The PDK used here is ASAP7 with modified .lib files: the timing, capacitance and power values were changed, while the .lef, .gds and wire RC files are unchanged. All results below are for the modified .lib, and differ from what the original PDK gives.

**src/rtl/set_serial.sv**
```systemverilog
// rtl/set_serial.sv - nibble-serial unsigned compare/subtract unit with valid/ready handshakes
//
// Computes diff = a - b one 4-bit slice per clock (a + ~b + carry ripple),
// then derives a set-on-compare result from the final carry and zero flag.
//
// Ports:
//   clk, rst_n          clock, asynchronous active-low reset
//   in_valid, in_ready  operation handshake (accepted only in IDLE)
//   op                  compare code: SEQ SNE SLT SGT SLE SGE, 110/111 -> 0
//   a, b                unsigned operands, bit 0 = least significant
//   out_valid, out_ready result handshake (result held in DONE)
//   set                 compare result
//   diff                a - b modulo 2^width, bit 0 = least significant
//   busy                high while slices are being processed
module set_serial #(
    parameter int width = 32
) (
    input  logic             clk,
    input  logic             rst_n,
    input  logic             in_valid,
    output logic             in_ready,
    input  logic [2:0]       op,
    input  logic [0:width-1] a,
    input  logic [0:width-1] b,
    output logic             out_valid,
    input  logic             out_ready,
    output logic             set,
    output logic [0:width-1] diff,
    output logic             busy
);

    localparam int nslices = width / 4;
    localparam int cw      = (nslices > 1) ? $clog2(nslices) : 1;
    localparam int iw      = (width > 1) ? $clog2(width) : 1;
    localparam logic [cw-1:0] last_slice = cw'(nslices - 1);

    typedef enum logic [1:0] {
        st_idle,
        st_busy,
        st_done
    } state_t;

    state_t state, state_nxt;

    logic [0:width-1] a_r, b_r, diff_r, diff_nxt;
    logic [2:0]       op_r;
    logic [cw-1:0]    cnt;
    logic             carry, zero, set_r;
    logic             carry_nxt, zero_nxt, set_nxt;
    logic [iw-1:0]    base;
    logic [3:0]       sa, sb;
    logic [4:0]       sum;

    // Operands use ascending bit order with bit 0 as the LSB, so a slice is
    // gathered bit by bit; a part-select would reverse its significance.
    always_comb begin
        sa       = '0;
        sb       = '0;
        diff_nxt = diff_r;
        base     = iw'({cnt, 2'b00});
        for (int j = 0; j < 4; j++) begin
            sa[j] = a_r[base + iw'(j)];
            sb[j] = b_r[base + iw'(j)];
        end
        sum = {1'b0, sa} + {1'b0, ~sb} + {4'b0000, carry};
        for (int j = 0; j < 4; j++) begin
            diff_nxt[base + iw'(j)] = sum[j];
        end
        carry_nxt = sum[4];
        zero_nxt  = zero & (sum[3:0] == 4'b0000);
    end

    // Carry out of a + ~b + 1 is the unsigned "a >= b" flag.
    always_comb begin
        set_nxt = 1'b0;
        case (op_r)
            3'b000:  set_nxt = zero_nxt;
            3'b001:  set_nxt = ~zero_nxt;
            3'b010:  set_nxt = ~carry_nxt;
            3'b011:  set_nxt = carry_nxt & ~zero_nxt;
            3'b100:  set_nxt = ~carry_nxt | zero_nxt;
            3'b101:  set_nxt = carry_nxt;
            default: set_nxt = 1'b0;
        endcase
    end

    always_ff @(posedge clk or negedge rst_n) begin
        if (!rst_n) begin
            state <= st_idle;
        end else begin
            state <= state_nxt;
        end
    end

    always_comb begin
        state_nxt = state;
        case (state)
            st_idle: if (in_valid) state_nxt = st_busy;
            st_busy: if (cnt == last_slice) state_nxt = st_done;
            st_done: if (out_ready) state_nxt = st_idle;
            default: state_nxt = st_idle;
        endcase
    end

    always_ff @(posedge clk or negedge rst_n) begin
        if (!rst_n) begin
            a_r    <= '0;
            b_r    <= '0;
            op_r   <= '0;
            diff_r <= '0;
            cnt    <= '0;
            carry  <= 1'b1;
            zero   <= 1'b1;
            set_r  <= 1'b0;
        end else begin
            case (state)
                st_idle: begin
                    if (in_valid) begin
                        a_r    <= a;
                        b_r    <= b;
                        op_r   <= op;
                        diff_r <= '0;
                        cnt    <= '0;
                        carry  <= 1'b1;
                        zero   <= 1'b1;
                    end
                end
                st_busy: begin
                    diff_r <= diff_nxt;
                    carry  <= carry_nxt;
                    zero   <= zero_nxt;
                    cnt    <= cnt + cw'(1);
                    if (cnt == last_slice) set_r <= set_nxt;
                end
                default: ;
            endcase
        end
    end

    assign in_ready  = (state == st_idle);
    assign out_valid = (state == st_done);
    assign busy      = (state == st_busy);
    assign set       = set_r;
    assign diff      = diff_r;

endmodule
```
**config.mk**
```make
export PLATFORM = asap7
export DESIGN_NAME = set_serial
export DESIGN_NICKNAME = d
export VERILOG_FILES = /design/src/rtl/set_serial.sv
export SDC_FILE = /design/constraint.sdc
export NUM_CORES = 1
export LEC_CHECK = 0
export ABC_CLOCK_PERIOD_IN_PS = 920
export BUFFER_PORTS_ARGS = -buffer_cell BUFx2_ASAP7_75t_R
export CAP_MARGIN = 20
export CELL_PAD_IN_SITES_DETAIL_PLACEMENT = 1
export CELL_PAD_IN_SITES_GLOBAL_PLACEMENT = 2
export CORE_MARGIN = 1.5
export CORE_UTILIZATION = 41
export CORNER = TC
export DETAILED_ROUTE_END_ITERATION = 10
export GPL_TIMING_DRIVEN = 0
export PLACE_DENSITY = 0.83
export SLEW_MARGIN = 10
export SYNTH_ARGS = -nofsm -noshare
export SYNTH_HDL_FRONTEND = slang
export SYNTH_SLANG_ARGS = --single-unit
export TC_NLDM_LIB_FILES = /design/modified/asap7sc7p5t_AO_RVT_TT_nldm_211120.lib /design/modified/asap7sc7p5t_INVBUF_RVT_TT_nldm_220122.lib /design/modified/asap7sc7p5t_OA_RVT_TT_nldm_211120.lib /design/modified/asap7sc7p5t_SIMPLE_RVT_TT_nldm_211120.lib /design/modified/asap7sc7p5t_SEQ_RVT_TT_nldm_220123.lib
```
**constraint.sdc**
```tcl
# times in ps, capacitances in fF
create_clock -name clk -period 920 [get_ports clk]
set_clock_uncertainty 20 [all_clocks]
set_input_delay 46 -clock clk [delete_from_list [all_inputs] [get_ports clk]]
set_output_delay 46 -clock clk [all_outputs]
set_load 1 [all_outputs]
```
**asap7_excerpts/config.mk**
```make
# From asap7/config.mk (excerpt)
# The design's config.mk overrides what is set with ?=.
export DONT_USE_CELLS          = *x1p*_ASAP7* *xp*_ASAP7*
export DONT_USE_CELLS          += SDF* ICG*
export MIN_ROUTING_LAYER       ?= M2
export MIN_CLK_ROUTING_LAYER   ?= M4
export MAX_ROUTING_LAYER       ?= M7
```
**asap7_excerpts/tech.lef**
```lef
# From asap7/lef/asap7_tech_1x_201209.lef (excerpt)
LAYER M2
  TYPE ROUTING ;
  DIRECTION HORIZONTAL ;
  WIDTH 0.018 ;
  PITCH 0.045 0.036 ;
END M2
LAYER M3
  TYPE ROUTING ;
  DIRECTION VERTICAL ;
  PITCH 0.036 ;
  WIDTH 0.018 ;
END M3
LAYER M4
  TYPE ROUTING ;
  DIRECTION HORIZONTAL ;
  PITCH 0.048 ;
  WIDTH 0.024 ;
END M4
LAYER M5
  TYPE ROUTING ;
  DIRECTION VERTICAL ;
  PITCH 0.048 ;
  WIDTH 0.024 ;
END M5
LAYER M6
  TYPE ROUTING ;
  DIRECTION HORIZONTAL ;
  PITCH 0.064 ;
  WIDTH 0.032 ;
END M6
LAYER M7
  TYPE ROUTING ;
  DIRECTION VERTICAL ;
  PITCH 0.064 ;
  WIDTH 0.032 ;
  TYPE ROUTING ;
  DIRECTION VERTICAL ;
END M7
# From asap7/lef/asap7sc7p5t_28_R_1x_220121a.lef (excerpt)
SITE asap7sc7p5t
  CLASS CORE ;
  SIZE 0.054 BY 0.270 ;
END asap7sc7p5t
```
**asap7_excerpts/setRC.tcl**
```tcl
# From asap7/setRC.tcl (excerpt)
# kohm/um and fF/um, for estimates until the routed wires are extracted.
set_layer_rc -layer M2 -resistance 4.62311E-02 -capacitance 1.84542E-01
set_layer_rc -layer M3 -resistance 3.63251E-02 -capacitance 1.53955E-01
set_layer_rc -layer M4 -resistance 2.03083E-02 -capacitance 1.89434E-01
set_layer_rc -layer M5 -resistance 1.93005E-02 -capacitance 1.71593E-01
set_layer_rc -layer M6 -resistance 1.18619E-02 -capacitance 1.76146E-01
set_layer_rc -layer M7 -resistance 1.25311E-02 -capacitance 1.47030E-01
set_wire_rc -signal -resistance 3.23151E-02 -capacitance 1.73323E-01
set_wire_rc -clock -resistance 5.13971E-02 -capacitance 1.44549E-01
```
**asap7_excerpts/modified/cells.lib**
```liberty
/* modified .lib: these are not the original PDK's values */
/* Excerpt of the modified library that the flow read. Cells: for some kinds of gate, the type with
   the most total area after synthesis (run 1). Some cells of the worst setup path after layout (run
   1) are included. Some of that path's arcs have their delay table, with only the index points near
   the path's slews and loads. Where several tables fit an arc's edges, the slowest sets its delay;
   tables that set no delay on this path are left out. The other tables are samples, cut to their
   first index points. All files have the units and conditions of the first. Other cells, attributes
   and tables are omitted. */
/* /design/modified/asap7sc7p5t_AO_RVT_TT_nldm_211120.lib (modified) */
library (asap7sc7p5t_AO_RVT_TT_nldm_211120) {
  delay_model : table_lookup;
  capacitive_load_unit (1,ff);
  leakage_power_unit : "1pW";
  time_unit : "1ps";
  voltage_unit : "1V";
  input_threshold_pct_fall : 50;
  input_threshold_pct_rise : 50;
  nom_voltage : 0.7;
  output_threshold_pct_fall : 50;
  output_threshold_pct_rise : 50;
  slew_lower_threshold_pct_fall : 10;
  slew_lower_threshold_pct_rise : 10;
  slew_upper_threshold_pct_fall : 90;
  slew_upper_threshold_pct_rise : 90;
  lu_table_template (delay_template_7x7_x1) {
    variable_1 : input_net_transition;
    variable_2 : total_output_net_capacitance;
  }
  power_lut_template (power_template_7x7_x1) {
    variable_1 : input_transition_time;
    variable_2 : total_output_net_capacitance;
  }
  cell (AO21x1_ASAP7_75t_R) {
    area : 0.08748;
    leakage_power () {
      value : 81.2931;
    }
    pin (Y) {
      direction : output;
      function : "(A1 * A2) + (B)";
      timing () {
        related_pin : "A1";
        timing_sense : positive_unate;
        timing_type : combinational;
        cell_fall (delay_template_7x7_x1) {
          index_1 ("10, 20, 40");
          index_2 ("0.72, 1.44");
          values ( \
            "23.7087, 27.1154", \
            "27.3586, 30.7521", \
            "33.51, 37.019" \
          );
        }
      }
      internal_power () {
        related_pin : "B";
        when : "(!A1 * !A2)";
        rise_power (power_template_7x7_x1) {
          index_1 ("5, 10");
          index_2 ("0.72, 1.44, 2.88");
          values ( \
            "0.0919755, 0.0956647, 0.098685", \
            "0.0881899, 0.0916707, 0.094802" \
          );
        }
      }
    }
    pin (A1) {
      direction : input;
      capacitance : 0.817357;
    }
    pin (A2) {
      direction : input;
      capacitance : 0.837929;
    }
    pin (B) {
      direction : input;
      capacitance : 0.838983;
    }
  }
}
/* /design/modified/asap7sc7p5t_INVBUF_RVT_TT_nldm_220122.lib (modified) */
library (asap7sc7p5t_INVBUF_RVT_TT_nldm_211120) {
  lu_table_template (delay_template_7x7_x1) {
    variable_1 : input_net_transition;
    variable_2 : total_output_net_capacitance;
  }
  cell (BUFx2_ASAP7_75t_R) {
    area : 0.0729;
    leakage_power () {
      value : 60.0274;
    }
    pin (Y) {
      direction : output;
      function : "A";
    }
    pin (A) {
      direction : input;
      capacitance : 0.560993;
    }
  }
  cell (BUFx3_ASAP7_75t_R) {
    area : 0.08748;
    pin (Y) {
      direction : output;
      function : "A";
      timing () {
        related_pin : "A";
        timing_sense : positive_unate;
        timing_type : combinational;
        cell_fall (delay_template_7x7_x1) {
          index_1 ("10, 20, 40");
          index_2 ("5.76, 11.52, 23.04, 46.08");
          values ( \
            "23.3507, 29.7564, 41.9459, 66.0149", \
            "26.8539, 33.0971, 45.2753, 69.319", \
            "33.0412, 39.4707, 51.5341, 75.5369" \
          );
        }
      }
    }
    pin (A) {
      direction : input;
      capacitance : 0.661069;
    }
  }
  cell (INVx1_ASAP7_75t_R) {
    area : 0.04374;
    leakage_power () {
      value : 35.8112;
    }
    pin (Y) {
      direction : output;
      function : "!A";
      timing () {
        related_pin : "A";
        timing_sense : negative_unate;
        timing_type : combinational;
        cell_fall (delay_template_7x7_x1) {
          index_1 ("20, 40");
          index_2 ("2.88, 5.76");
          values ( \
            "16.7455, 25.2043", \
            "22.3707, 31.8946" \
          );
        }
      }
    }
    pin (A) {
      direction : input;
      capacitance : 0.768711;
    }
  }
}
/* /design/modified/asap7sc7p5t_OA_RVT_TT_nldm_211120.lib (modified) */
library (asap7sc7p5t_OA_RVT_TT_nldm_211120) {
  lu_table_template (delay_template_7x7_x1) {
    variable_1 : input_net_transition;
    variable_2 : total_output_net_capacitance;
  }
  cell (OA22x2_ASAP7_75t_R) {
    area : 0.1458;
    pin (Y) {
      direction : output;
      function : "(A1 * B1) + (A1 * B2) + (A2 * B1) + (A2 * B2)";
      timing () {
        related_pin : "B2";
        timing_sense : positive_unate;
        timing_type : combinational;
        when : "(A1 * !A2 * !B1)";
        cell_fall (delay_template_7x7_x1) {
          index_1 ("5, 10, 20");
          index_2 ("1.44, 2.88, 5.76");
          values ( \
            "31.7274, 36.2259, 43.5262", \
            "33.5753, 38.0685, 45.3687", \
            "37.4599, 41.9435, 49.2422" \
          );
        }
      }
    }
    pin (A1) {
      direction : input;
      capacitance : 0.777074;
    }
    pin (A2) {
      direction : input;
      capacitance : 0.831925;
    }
    pin (B1) {
      direction : input;
      capacitance : 0.710216;
    }
    pin (B2) {
      direction : input;
      capacitance : 0.787616;
    }
  }
  cell (OAI21x1_ASAP7_75t_R) {
    area : 0.11664;
    leakage_power () {
      value : 57.4348;
    }
    pin (Y) {
      direction : output;
      function : "(!A1 * !A2) + (!B)";
    }
    pin (A1) {
      direction : input;
      capacitance : 1.57961;
    }
    pin (A2) {
      direction : input;
      capacitance : 1.35255;
    }
    pin (B) {
      direction : input;
      capacitance : 1.77598;
    }
  }
}
/* /design/modified/asap7sc7p5t_SIMPLE_RVT_TT_nldm_211120.lib (modified) */
library (asap7sc7p5t_SIMPLE_RVT_TT_nldm_211120) {
  lu_table_template (delay_template_7x7_x1) {
    variable_1 : input_net_transition;
    variable_2 : total_output_net_capacitance;
  }
  power_lut_template (power_template_7x7_x1) {
    variable_1 : input_transition_time;
    variable_2 : total_output_net_capacitance;
  }
  cell (AND2x2_ASAP7_75t_R) {
    area : 0.08748;
    leakage_power () {
      value : 77.8887;
    }
    pin (Y) {
      direction : output;
      function : "(A * B)";
      timing () {
        related_pin : "B";
        timing_sense : positive_unate;
        timing_type : combinational;
        cell_fall (delay_template_7x7_x1) {
          index_1 ("5, 10, 20, 40");
          index_2 ("1.44, 2.88");
          values ( \
            "12.9252, 15.0294", \
            "14.0746, 16.1905", \
            "16.5733, 18.6755", \
            "20.9662, 23.1413" \
          );
        }
      }
    }
    pin (A) {
      direction : input;
      capacitance : 0.720156;
    }
    pin (B) {
      direction : input;
      capacitance : 0.78422;
    }
  }
  cell (FAx1_ASAP7_75t_R) {
    area : 0.20412;
    leakage_power () {
      value : 89.1194;
    }
    pin (CON) {
      direction : output;
      function : "(!A * !B) + (!A * !CI) + (!B * !CI)";
      timing () {
        related_pin : "A";
        timing_sense : negative_unate;
        timing_type : combinational;
        when : "(B * !CI)";
        cell_rise (delay_template_7x7_x1) {
          index_1 ("10, 20, 40");
          index_2 ("2.88, 5.76");
          values ( \
            "28.9745, 46.1534", \
            "31.2042, 48.3995", \
            "35.355, 52.5274" \
          );
        }
      }
    }
    pin (SN) {
      direction : output;
      function : "(A * B * !CI) + (A * !B * CI) + (!A * B * CI) + (!A * !B * !CI)";
    }
    pin (A) {
      direction : input;
      capacitance : 2.15581;
    }
    pin (B) {
      direction : input;
      capacitance : 2.35612;
    }
    pin (CI) {
      direction : input;
      capacitance : 1.76346;
    }
  }
  cell (NAND2x1_ASAP7_75t_R) {
    area : 0.08748;
    leakage_power () {
      value : 46.5301;
    }
    pin (Y) {
      direction : output;
      function : "(!A) + (!B)";
    }
    pin (A) {
      direction : input;
      capacitance : 1.18822;
    }
    pin (B) {
      direction : input;
      capacitance : 1.1884;
    }
  }
  cell (NAND2x2_ASAP7_75t_R) {
    area : 0.1458;
    pin (Y) {
      direction : output;
      function : "(!A) + (!B)";
      timing () {
        related_pin : "B";
        timing_sense : negative_unate;
        timing_type : combinational;
        cell_fall (delay_template_7x7_x1) {
          index_1 ("40, 80");
          index_2 ("11.52, 23.04");
          values ( \
            "34.9034, 52.4286", \
            "45.9223, 66.6692" \
          );
        }
      }
    }
    pin (A) {
      direction : input;
      capacitance : 2.30646;
    }
    pin (B) {
      direction : input;
      capacitance : 2.44742;
    }
  }
  cell (NOR2x1_ASAP7_75t_R) {
    area : 0.08748;
    leakage_power () {
      value : 42.6727;
    }
    pin (Y) {
      direction : output;
      function : "(!A * !B)";
      timing () {
        related_pin : "A";
        timing_sense : negative_unate;
        timing_type : combinational;
        cell_rise (delay_template_7x7_x1) {
          index_1 ("5, 10");
          index_2 ("0.72, 1.44");
          values ( \
            "10.4457, 13.6034", \
            "12.138, 15.3206" \
          );
        }
      }
      internal_power () {
        related_pin : "B";
        rise_power (power_template_7x7_x1) {
          index_1 ("5, 10");
          index_2 ("0.72, 1.44, 2.88");
          values ( \
            "0.200711, 0.204645, 0.207471", \
            "0.194348, 0.200401, 0.20208" \
          );
        }
      }
    }
    pin (A) {
      direction : input;
      capacitance : 0.991346;
    }
    pin (B) {
      direction : input;
      capacitance : 1.00701;
    }
  }
  cell (OR3x1_ASAP7_75t_R) {
    area : 0.08748;
    leakage_power () {
      value : 75.0777;
    }
    pin (Y) {
      direction : output;
      function : "(A) + (B) + (C)";
      timing () {
        related_pin : "A";
        timing_sense : positive_unate;
        timing_type : combinational;
        cell_rise (delay_template_7x7_x1) {
          index_1 ("5, 10");
          index_2 ("0.72, 1.44");
          values ( \
            "10.9099, 13.4193", \
            "12.2839, 14.7886" \
          );
        }
      }
    }
    pin (A) {
      direction : input;
      capacitance : 0.68615;
    }
    pin (B) {
      direction : input;
      capacitance : 0.641552;
    }
    pin (C) {
      direction : input;
      capacitance : 0.641884;
    }
  }
  cell (TIEHIx1_ASAP7_75t_R) {
    area : 0.04374;
    leakage_power () {
      value : 0.508563;
    }
    pin (H) {
      direction : output;
      function : "1";
    }
  }
  cell (XNOR2x2_ASAP7_75t_R) {
    area : 0.16038;
    leakage_power () {
      value : 111.172;
    }
    pin (Y) {
      direction : output;
      function : "(A * B) + (!A * !B)";
      timing () {
        related_pin : "A";
        timing_sense : positive_unate;
        timing_type : combinational;
        when : "B";
        cell_rise (delay_template_7x7_x1) {
          index_1 ("5, 10, 20");
          index_2 ("1.44, 2.88, 5.76");
          values ( \
            "17.6518, 20.6308, 25.7467", \
            "18.5825, 21.5612, 26.6781", \
            "20.3947, 23.3635, 28.4613" \
          );
        }
      }
    }
    pin (A) {
      direction : input;
      capacitance : 1.08937;
    }
    pin (B) {
      direction : input;
      capacitance : 1.05319;
    }
  }
}
/* /design/modified/asap7sc7p5t_SEQ_RVT_TT_nldm_220123.lib (modified) */
library (asap7sc7p5t_SEQ_RVT_TT_nldm_220123) {
  lu_table_template (delay_template_7x7) {
    variable_1 : input_net_transition;
    variable_2 : total_output_net_capacitance;
  }
  power_lut_template (passive_power_template_7x1) {
    variable_1 : input_transition_time;
  }
  cell (DFFASRHQNx1_ASAP7_75t_R) {
    area : 0.37908;
    leakage_power () {
      value : 219.302;
    }
    pin (QN) {
      direction : output;
      function : "IQN";
      timing () {
        related_pin : "CLK";
        timing_sense : non_unate;
        timing_type : rising_edge;
        cell_fall (delay_template_7x7) {
          index_1 ("10, 20, 40");
          index_2 ("0.72, 1.44, 2.88, 5.76");
          values ( \
            "36.7389, 40.7034, 46.8829, 56.0147", \
            "39.0219, 42.9875, 49.1682, 58.3016", \
            "42.8694, 46.8397, 53.0223, 62.1584" \
          );
        }
      }
    }
    pin (CLK) {
      direction : input;
      capacitance : 0.606398;
      internal_power () {
        when : "(!D * !RESETN * !SETN * !QN)";
        rise_power (passive_power_template_7x1) {
          index_1 ("5, 10, 20");
          values ( \
            "0.261674, 0.258826, 0.254043" \
          );
        }
      }
    }
    pin (D) {
      direction : input;
      capacitance : 0.735799;
    }
    pin (RESETN) {
      direction : input;
      capacitance : 0.969125;
    }
    pin (SETN) {
      direction : input;
      capacitance : 1.41408;
    }
    ff (IQN,IQNN) {
      clear : "!SETN";
      clocked_on : "CLK";
      next_state : "!D";
      preset : "!RESETN";
    }
  }
}
```
# results with the modified .lib
# --- Word level (Yosys, flattened, before mapping) ---
# Cells that the tools add are included.
word_totals:
  register_bits: 107
classes:
  n_addsub: 6
  n_lt_le_gt_ge: 8
  n_eq_ne: 11
  muxes: 48
  bitwise_logic: 10
  reduce_logical: 12
ops:
  columns: ["operator", "count"]
  rows:
  - ["$bwmux W32", 4]
  - ["$pmux W32 S2", 1]
  - ["$bmux W1 S5", 8]
  - ["$mux W32", 1]
  - ["$ge A6 B6 Y1 const B", 4]
  - ["$lt A6 B1 Y1 const B", 4]
  - ["$not A5 Y6", 4]
  - ["$mux W1", 21]
  - ["$demux W1 S5", 4]
  - ["$add A5 B2 Y5 const B", 2]
  - ["$eq A3 B3 Y1 const B", 3]
  - ["$eq A3 B2 Y1 const B", 2]
  - ["$mux W2", 3]
  - ["$pmux W1 S6", 1]
  - ["$pmux W2 S3", 1]
  - ["$pmux W3 S2", 1]
  - ["$reduce_and A2 Y1", 3]
  - ["$add A4 B4 Y5", 1]
  - ["$add A5 B1 Y5", 1]
  - ["$add A5 B1 Y5 const B", 1]
  - ["$logic_and A1 B1 Y1", 4]
  - ["$logic_not A4 Y1", 1]
  - ["$ne A2 B1 Y1 const B", 2]
  - ["$not A4 Y4", 1]
  - ["14 further kinds", 17]

# --- Depth between registers and ports, before layout ---
# Gate-level depths: netlist (run 1).
logic_depth:
  ltp_word: 13
  mapped_depth: 17
  depth_no_buf: 14

# --- Worst setup path after synthesis (run 1) ---
# No wires, ideal clock.
synth_timing:
  path_type: "register to register"
  from: "register cnt[1]"
  to: "register set_r, in the netlist set"
  setup_ps: 5.8
  t_arrival_ps: 552.4
  required_time_ps: 894.2
  setup_slack_ps: 341.7
  stages_incl_launch_ff: 18
  period_less_slack_ps: 578.3
  cell_sequence: "DFFASRHQNx1 BUFx12f BUFx12f BUFx3 AND2x2 AO21x1 OA222x2 AND2x2 AO21x1 FAx1 INVx1 FAx1 OAI21x1 NAND3x1 NAND2x2 OA211x2 AO21x1 OA22x2"
synth_between:
  elab_chain_len: 13
  word_cells_on_any_way: 43
  cone_classes: "add/sub: 5; eq/ne: 1; mux: 25; bitwise: 10; reduce/logical: 2"
synth_lines:
  columns: ["element", "line", "rtl"]
  rows:
  - ["start: declaration", "47", "logic [cw-1:0] cnt;"]
  - ["start signal: assignment", "132", "cnt <= cnt + cw'(1);"]
  - ["$add A5 B1 Y5 or $add A5 B2 Y5 (tied branches)", "62, 63", null]
  - ["$not A5 Y6 (implied by the code)", "62, 63", null]
  - ["$bmux W1 S5", "63", "sb[j] = b_r[base + iw'(j)];"]
  - ["$mux W1 (implied by the code) (2 in series)", "63", null]
  - ["$not A4 Y4", "65", "sum = {1'b0, sa} + {1'b0, ~sb} + {4'b0000, carry};"]
  - ["$add A4 B4 Y5", "65", null]
  - ["$add A5 B1 Y5", "65", null]
  - ["$logic_not A4 Y1", "70", "zero_nxt = zero & (sum[3:0] == 4'b0000);"]
  - ["$and A1 B1 Y1", "70", null]
  - ["$not A1 Y1", "78, 80", null]
  - ["$and A1 B1 Y1", "80", "3'b011: set_nxt = carry_nxt & ~zero_nxt;"]
  - ["$pmux W1 S6", "76", "case (op_r)"]
  - ["end signal: assignment", "133", "if (cnt == last_slice) set_r <= set_nxt;"]
  - ["end: declaration", "48", "logic carry, zero, set_r;"]
# Several ways; a longest one is shown, not always the timed one. The select of a mux whose other input is x is not followed.
# A chain may end at the register's enable or synchronous reset.

# --- Worst setup path after layout (run 1) ---
# Ends and elaborated chain as after synthesis.

# --- Cells and area after synthesis (run 1), for the excerpt's cell types ---
synth_cells_by_type:
  columns: ["cell", "count", "total_area_um2"]
  rows:
  - ["DFFASRHQNx1", 107, 40.562]
  - ["AO21x1", 87, 7.611]
  - ["NOR2x1", 73, 6.386]
  - ["OAI21x1", 37, 4.316]
  - ["OR3x1", 32, 2.799]
  - ["INVx1", 58, 2.537]
  - ["AND2x2", 26, 2.274]
  - ["BUFx2", 25, 1.822]
  - ["NAND2x1", 14, 1.225]
  - ["BUFx3", 7, 0.612]
  - ["OA22x2", 4, 0.583]
  - ["FAx1", 2, 0.408]
  - ["XNOR2x2", 1, 0.160]
  - ["NAND2x2", 1, 0.146]
  - ["TIEHIx1", 1, 0.044]
  - ["other types (27)", 82, 10.308]
  - ["total", 557, 81.794]

# --- Worst setup path after layout (run 1), arc by arc ---
# Loads are pin plus wire capacitance. Wire resistance can move a delay away from a plain table lookup.
layout_launch:
  path_type: "register to register"
  launch_clock_arrival_ps: 67.6
layout_path_arcs:
  columns: ["cell", "arc", "edge_in_out", "wire_delay_in_ps", "input_slew_ps", "fanout", "load_fF", "cell_delay_ps"]
  rows:
  - ["DFFASRHQNx1", "CLK to QN", "rise to fall", 0.0, 33.9, 1, 2.62, 50.6]
  - ["BUFx12f", "A to Y", "fall to fall", 0.3, 25.1, 10, 15.64, 24.7]
  - ["BUFx12f", "A to Y", "fall to fall", 2.0, 17.1, 10, 13.76, 22.4]
  - ["BUFx3", "A to Y", "fall to fall", 0.8, 14.0, 10, 11.65, 30.4]
  - ["AND2x2", "B to Y", "fall to fall", 1.8, 31.7, 1, 0.98, 18.4]
  - ["AO21x1", "B to Y", "fall to fall", 0.1, 6.0, 1, 0.89, 24.4]
  - ["OA222x2", "C1 to Y", "fall to fall", 0.1, 12.3, 1, 1.08, 40.0]
  - ["AND2x2", "B to Y", "fall to fall", 0.1, 15.0, 1, 0.89, 14.5]
  - ["AO21x1", "B to Y", "fall to fall", 0.1, 6.1, 1, 2.51, 31.2]
  - ["FAx1", "CI to CON", "fall to rise", 0.3, 25.1, 1, 0.91, 20.0]
  - ["INVx1", "A to Y", "rise to fall", 0.1, 29.5, 3, 4.07, 23.0]
  - ["FAx1", "A to CON", "fall to rise", 0.2, 30.9, 3, 3.45, 36.7]
  - ["OAI21x1", "B to Y", "rise to fall", 0.3, 62.8, 2, 2.54, 34.1]
  - ["NAND3x1", "C to Y", "fall to rise", 0.2, 39.2, 2, 4.03, 42.9]
  - ["NAND2x2", "B to Y", "rise to fall", 0.3, 54.2, 9, 16.15, 45.5]
  - ["OA211x2", "C to Y", "fall to fall", 1.0, 67.3, 3, 3.43, 79.1]
  - ["AO21x1", "A1 to Y", "fall to fall", 0.2, 28.2, 1, 0.89, 30.7]
  - ["OA22x2", "B2 to Y", "fall to fall", 0.1, 12.6, 1, 0.84, 32.7]
layout_path_end:
  t_arrival_ps: 676.6
  required_time_ps: 962.4
  setup_slack_ps: 285.8

# results with the modified .lib
==> metrics.md, run 1 <==
| Metric | Value |
|---|---|
| Outcome | `completed` |
| Arr. time, crit path | `677 ps` |
| Commonest non-fill, non-tap cell in the layout | `BUFx2` |
| Number of cell rows | `51` |
| Port Buffers | `106` |
| CP Capture Type | `register` |
| Register area share after synthesis | `49.6%` |
| Netlist cell types | `42` |
| Max Fanout on Critical Path | `10` |
| Core area | `194 sq um` |
| Clock tree buffer depth | `2` |
| DIE AREA | `293 sq um` |
| CTS Root Cell | `BUFx4` |
| Endpoints failing setup | `0` |
| Most frequent cells in the layout | `BUFx2 (268), DFFASRHQNx1 (107), TIEHIx1 (107)` |
| Worst setup margin | `286 ps` |
| M3 WL | `1230 um` |
| Worst-Margin Slew | `138 ps` |
| HP Class | `in2reg` |
| Top cells by area, synth | `DFFASRHQNx1 (50%), AO21x1 (9.3%), NOR2x1 (7.8%)` |
| Pwr dens | `9590 nW/um^2` |
| Max incr delay on CP | `79 ps` |
| Post-Layout Cell Count | `1027` |
| Post-Route WL | `2260 um` |
| Max IR drop VDD | `4.24 mV` |
| CP delay by family, top | `compound AO/OA/AOI/OAI gates` |
| Internal reg-to-reg setup slack | `286 ps` |
| Syn Std Cell Area | `81.8 sq um` |
| Setup TNS | `0 ps` |
| RSZ-0062 raised after global routing | `false` |
| Hpwl dp | `1610 um` |
| CTS tree | `built` |
| Synth Register Bits | `107` |
| 1st-iter DRT viols | `149` |
| Post-synthesis cell count | `557` |
| WP data required | `962 ps` |
| Static Leak | `41.1 nW` |
| First-pass GRT wire length | `3570 um` |
| # diodes | `0` |
| Top FF cell, synth | `DFFASRHQNx1` |
| Io pins | `107` |
| Worst path slowest cell | `OA211x2` |
| Max Freq | `1580 MHz` |
| Clock latency at the later pin of the worst-skew pair | `70 ps` |
| Crit-path cells | `BUFx12f -> BUFx12f -> BUFx3 -> AND2x2 -> AO21x1 -> OA222x2 -> AND2x2 -> AO21x1 -> FAx1 -> INVx1 -> FAx1 -> OAI21x1 -> NAND3x1 -> NAND2x2 -> OA211x2 -> AO21x1 -> OA22x2` |
| Layout cell share with drive strength beyond 1 | `40.0%` |
| Antenna violation net count after detailed routing | `0` |
| DR WL M4 | `140 um` |
| H-tree levels | `3` |
| Maxcap violations | `0` |
| Startpoint Class | `register` |
| Final Max Slew Viols | `0` |
| Synth top area share | `49.6%` |
| Cell taking the most area after synthesis | `DFFASRHQNx1` |
| Placed Cells | `873` |
| GPL Wtd Cong | `0.558` |
| Grt ovf | `0` |
| Final nets | `993` |
| Clock Sink Count | `107` |
| DRC viols | `0` |
| Worst setup path class | `reg2reg` |
| Via count | `6525` |
| Wl on M2 | `816 um` |
| Period utilisation layout | `68.9%` |
| CTS Buf Count | `9` |
| Warnings, synthesis | `1` |
| Vias in the first global route | `6653` |
| Die W | `17.1 um` |
| Die height | `17.1 um` |
| Initial core utilization | `42.1%` |
| Detailed Routing Iterations Pass 1 | `4` |
| Avg Cell Area, Syn | `0.147 sq um` |
| Share of flip-flops with an asynchronous set or reset | `100%` |
| DP Worst Slack | `294 ps` |
| Rel. slew slack | `57.0%` |
| Minimum clock period | `634 ps` |
| Fin. Hold Viols | `0` |
| Largest net degree at the start of global routing | `44` |
| Routed vias/inst | `6.35` |
| Crit-path most repeated cell | `AO21x1` |
| Highest routed layer | `M5` |
| CP bufs+invs | `4` |
| Syn-to-layout area delta | `33.9%` |
| Drt wl/cell | `2.20 um` |
| GRT Resource Usage Total | `9.40%` |
| Worst-path clk slew | `34 ps` |
path summary, 6_finish.rpt:
kind,endpoint,start,depth (start not counted)
worst min-delay path,state[1],out_ready,4
max in group asynchronous,a_r[9],rst_n,4
worst max register to register,set,cnt[1],17
worst min register to register,carry,carry,1
min in group asynchronous,diff[26],rst_n,3
worst max-delay path,set,cnt[1],17
layer usage:
layer | up-vias | global-route usage (%)
M7 | - | 0
M6 | 0 | 0
M5 | 0 | 2.29
M4 | 67 | 2.47
M3 | 291 | 21.1
M2 | 3691 | 19.5
M1 | 2476 | -
synth_stat cells (3+ instances only):
cell type / number
AND2x2: 26
INVx1: 58
OR2x2: 3
OR3x1: 32
OAI21x1: 37
AO22x1: 3
BUFx2: 25
DFFASRHQNx1: 107
NAND2x1: 14
AO221x1: 5
OA211x2: 12
AOI22x1: 3
AO21x1: 87
OA21x2: 13
OA22x2: 4
AND3x1: 13
NOR2x1: 73
BUFx12f: 3
BUFx3: 7
sequential cells by signal, indices dropped and copies added, names as in the netlist:
name / cells
a_r: 32
b_r: 32
carry: 1
cnt: 3
diff: 32
op_r: 3
set: 1
state: 2
zero: 1
power by group:
part	total (mW)	switching, mW	internal [mW]
Clock	0.0878	0.0555	0.0323
Combinational	0.686	0.390	0.296
Sequential	0.277	0.0560	0.221
Total	1.05	0.501	0.549
timing repair:
action                                 in CTS  in global routing
endpoints found under the hold margin     102                  2
setup buffers                               0                  0
resized for setup                           0                  0
hold buffers                              136                  2
layout make-up:
| type | count | area (sq um) |
|---|---|---|
| fillers | 1472 | 84.5 |
| clock buffers | 12 | 1.27 |
| well taps | 102 | 2.97 |
| clock inverters | 4 | 0.306 |
| multi-input cells | 352 | 35.0 |
| tie cells | 107 | 4.68 |
| flip-flops and latches | 107 | 40.6 |
| inverters | 60 | 2.70 |
| repair buffers | 246 | 18.6 |
| plain buffers | 37 | 3.48 |
cell families (layout without fill, tap and decap cells):
logic type | after synthesis | count (layout) | share of synthesized area (%)
simple gates | 170 | 170 | 18.8
xor+xnor | 1 | 1 | 0.196
flops | 107 | 107 | 49.6
fa+ha+maj | 4 | 4 | 0.820
compound gates | 177 | 177 | 23.0
other cells | 1 | 107 | 0.0535
buf+inv | 97 | 359 | 7.56
tightest hold or removal path, cell delays in order:
cell and delay (ps):
BUFx2 13, BUFx2 15, INVx1 7, AO21x1 23
through the flow:
step	power (mW)	cell area, sq um	hold slack [ps]	utilization (%)
5_1_grt	1.09	110	2.20	56.4
4_1_cts	1.06	109	0.112	56.4
3_3_place_gp	0.949	97.1	25.8	50.0
6_report	1.05	110	4.53	56.4
3_5_place_dp	0.959	97.9	26.2	50.5
2_1_floorplan	0.846	86.4	7.87	-
Power figures use the tool's default switching activity.
==> run 2, diff against run 1 <==
ABC_AREA = 1   (was default)
ABC_CLOCK_PERIOD_IN_PS = 510   (was 920)
CORE_UTILIZATION = 34   (was 41)
PLACE_DENSITY = 0.75   (was 0.83)
clock period = 510 ps   (was 920 ps; I/O delays follow)
# results with the modified .lib
==> run 2 against run 1 <==
Net effect: total power grew 75%; wire length grew 2.3%; non-clock buffer count grew 72; die area grew 16%; sequential power grew 60%; largest power group unchanged.
==> metrics.md, run 2 <==
| Metric | Value |
|---|---|
| Outcome | `completed (unchanged)` |
| Clock latency at the later pin of the worst-skew pair | `70 ps (about the same)` |
| Drt wl/cell | `2.01 um (was 2.20 um)` |
| Initial core utilization | `34.8% (was 42.1%)` |
| Maxcap violations | `0 (unchanged)` |
| Avg Cell Area, Syn | `0.136 sq um (was 0.147 sq um)` |
| Commonest cells in the netlist | `DFFASRHQNx1 (107), INVx1 (105), AND3x1 (82) (was DFFASRHQNx1 (107), AO21x1 (87), NOR2x1 (73))` |
| Final nets | `1105 (was 993)` |
| CP delay by family, top | `simple AND/OR/NAND/NOR gates (was compound AO/OA/AOI/OAI gates)` |
| WP data required | `553 ps (was 962 ps)` |
| Clock tree buffer depth | `2 (unchanged)` |
| Syn Std Cell Area | `81.1 sq um (was 81.8 sq um)` |
| DRC viols | `0 (unchanged)` |
| Worst-path clk slew | `37 ps (was 34 ps)` |
| Endpoints failing setup | `0 (unchanged)` |
| 1st-iter DRT viols | `109 (was 149)` |
| # diodes | `0 (unchanged)` |
| Arr. time, crit path | `537 ps (was 677 ps)` |
| Antenna violation net count after detailed routing | `0 (unchanged)` |
| Minimum clock period | `494 ps (was 634 ps)` |
| Netlist cell types | `35 (was 42)` |
| Post-synthesis cell count | `595 (was 557)` |
| Setup TNS | `0 ps (unchanged)` |
| Core Util, Final | `49.6% (was 56.4%)` |
| Most frequent cells in the layout | `BUFx2 (332), DFFASRHQNx1 (107), TIEHIx1 (107) (was BUFx2 (268), DFFASRHQNx1 (107), TIEHIx1 (107))` |
| DIE AREA | `340 sq um (was 293 sq um)` |
| Syn-to-layout area delta | `42.3% (was 33.9%)` |
| Largest net degree at the start of global routing | `44 (unchanged)` |
| Detailed Routing Iterations Pass 1 | `4 (unchanged)` |
| Wl on M2 | `966 um (was 816 um)` |
| Worst-Margin Slew | `139 ps (was 138 ps)` |
| Commonest non-fill, non-tap cell in the layout | `BUFx2 (unchanged)` |
| M3 WL | `1130 um (was 1230 um)` |
| Final Total Pwr | `1.84 mW (was 1.05 mW)` |
| H-tree levels | `3 (unchanged)` |
| Post-Layout Cell Count | `1149 (was 1027)` |
| Cell taking the most area after synthesis | `DFFASRHQNx1 (unchanged)` |
| Io pins | `107 (unchanged)` |
| RSZ-0062 raised after global routing | `false (unchanged)` |
| Count leader, synth | `DFFASRHQNx1 (unchanged)` |
| Sw frac | `46.4% (was 47.7%)` |
| CP Capture Type | `register (unchanged)` |
| HP Class | `in2reg (unchanged)` |
| Max incr delay on CP | `54 ps (was 79 ps)` |
| Hpwl dp | `1670 um (was 1610 um)` |
| Grt ovf | `0 (unchanged)` |
| Synth Register Bits | `107 (unchanged)` |
| Power Internal | `0.986 mW (was 0.549 mW)` |
| CTS Buf Count | `9 (unchanged)` |
| Register area share after synthesis | `50.0% (was 49.6%)` |
| CTS Root Cell | `BUFx4 (unchanged)` |
| Worst setup margin | `16.5 ps (was 286 ps)` |
| First-pass GRT wire length | `3600 um (was 3570 um)` |
| Static Leak | `45.9 nW (was 41.1 nW)` |
| Synth top area share | `50.0% (was 49.6%)` |
| Crit-path most repeated cell | `INVx1 (was AO21x1)` |
| Max Fanout on Critical Path | `10 (unchanged)` |
| Via count | `7055 (was 6525)` |
| Number of cell rows | `56 (was 51)` |
| Startpoint Class | `register (unchanged)` |
| Die height | `18.4 um (was 17.1 um)` |
| Clock share of power | `9.0% (was 8.4%)` |
| Share of flip-flops with an asynchronous set or reset | `100% (unchanged)` |
| Placed Cells | `921 (was 873)` |
| GPL Wtd Cong | `0.549 (was 0.558)` |
| Layout cell share with drive strength beyond 1 | `41.3% (was 40.0%)` |
| Routed vias/inst | `6.14 (was 6.35)` |
| Top cells by area, synth | `DFFASRHQNx1 (50%), AND3x1 (8.8%), AO21x1 (8.6%) (was DFFASRHQNx1 (50%), AO21x1 (9.3%), NOR2x1 (7.8%))` |
| DR WL M4 | `149 um (was 140 um)` |
| Worst setup path class | `reg2reg (unchanged)` |
| Switching power | `0.856 mW (was 0.501 mW)` |
| Sequential power share | `24.0% (was 26.4%)` |
| Port Buffers | `106 (unchanged)` |
| CTS tree | `built (unchanged)` |
| Final Max Slew Viols | `0 (unchanged)` |
| Fin. Hold Viols | `0 (unchanged)` |
| DP Worst Slack | `5.93 ps (was 294 ps)` |
| Max IR drop VDD | `7.79 mV (was 4.24 mV)` |
| Clock Sink Count | `107 (unchanged)` |
| Worst path slowest cell | `DFFASRHQNx1 (was OA211x2)` |
| Period utilisation layout | `96.8% (was 68.9%)` |
| Top FF cell, synth | `DFFASRHQNx1 (unchanged)` |
| Pwr dens | `16000 nW/um^2 (was 9590 nW/um^2)` |
| Die W | `18.4 um (was 17.1 um)` |
| Rel. slew slack | `56.6% (was 57.0%)` |
| Max Freq | `2030 MHz (was 1580 MHz)` |
| CP bufs+invs | `5 (was 4)` |
| Core area | `233 sq um (was 194 sq um)` |
| Post-Route WL | `2310 um (was 2260 um)` |
| Combinational share of power | `67.0% (was 65.3%)` |
| Crit-path cells | `INVx3 -> BUFx3 -> OR3x1 -> OA211x2 -> OA211x2 -> INVx1 -> OA21x2 -> FAx1 -> INVx1 -> FAx1 -> AND4x2 -> AND3x1 -> INVx1 -> NAND2x1 -> AND3x2 -> NOR2x2 (was BUFx12f -> BUFx12f -> BUFx3 -> AND2x2 -> AO21x1 -> OA222x2 -> AND2x2 -> AO21x1 -> FAx1 -> INVx1 -> FAx1 -> OAI21x1 -> NAND3x1 -> NAND2x2 -> OA211x2 -> AO21x1 -> OA22x2)` |
| GRT Resource Usage Total | `8.19% (was 9.40%)` |
| Vias in the first global route | `6883 (was 6653)` |
| Warnings, synthesis | `1 (unchanged)` |
[run 2: cell types whose count changed after synthesis, moves of 10 or more]
cell     delta
AO32x1     +23
OA211x2    -10
OAI21x1    -36
INVx1      +47
OR3x1      -15
AND3x1     +69
[run 2: final cells by class]
type	count	area [sq um]
clock inverter	5	0.948
tap	112	3.27
multi-input combinational	341	32.5
timing repair buffer	320	24.2
tie	107	4.68
inverter	111	5.02
clock buffer	11	1.17
sequential	107	40.6
buffer	35	2.97
fill	1723	117
[run 2: what timing repair did]
item	4_1_cts	5_1_grt
setup buffers	1	10
resized for setup	0	2
setup endpoints to repair	1	9
endpoints found under the hold margin	92	8
pin swaps	0	2
hold buffers	188	13
[run 2: routing by layer]
| metal | track usage (%) | part of all wire, % | vias to the layer above |
|---|---|---|---|
| M7 | 0 | 0 | - |
| M6 | 0 | 0 | 0 |
| M5 | 2.10 | 2.9 | 0 |
| M4 | 1.84 | 6.5 | 68 |
| M3 | 16.6 | 49 | 334 |
| M2 | 19.4 | 42 | 3950 |
| M1 | - | - | 2703 |
[run 2: power groups by stage]
stage / Sequential [mW] / Clock, mW / Combinational, mW
CTS: 0.444 / 0.169 / 1.21
finish: 0.442 / 0.166 / 1.23
floorplan: 0.444 / 0 / 0.940
global route: 0.448 / 0.175 / 1.29
detailed placement: 0.452 / 0 / 1.13
global placement: 0.452 / 0 / 1.12
[run 2: final timing paths]
kind / from / endpoint / slack, ps / cells past startpoint
setup / recovery: cnt[0] / set / 16 / 16
hold / removal: b[7] / b_r[7] / 3 / 5
setup reg to reg: cnt[0] / set / 16 / 16
hold reg to reg: zero / zero / 26 / 1
max in group asynchronous: rst_n / b_r[17] / 394 / 5
min in group asynchronous: rst_n / diff[7] / 10 / 5
[run 2: worst min-delay path, cell delays in order]
cell and delay [ps]:
BUFx2 14, BUFx2 16, BUFx2 17, AND3x1 11, AO21x1 20
[run 2: logic make-up after synthesis]
| group | count (synthesis) | synth area share (%) |
|---|---|---|
| AOI/OAI and AO/OA | 124 | 15.1 |
| buffers and inverters | 146 | 9.83 |
| other | 1 | 0.0539 |
| and+or+nand+nor | 207 | 22.9 |
| DFF | 107 | 50.0 |
| adders and majority gates | 3 | 0.665 |
| xor gates and xnor gates | 7 | 1.38 |
[run 2: through the flow]
stage	instance area (sq um)	hold slack, ps
detailed placement	97.6	26.4
finish	115	3.00
floorplan	85.7	-12.6
global route	115	0.0448
global placement	96.7	25.6
CTS	114	-30.7
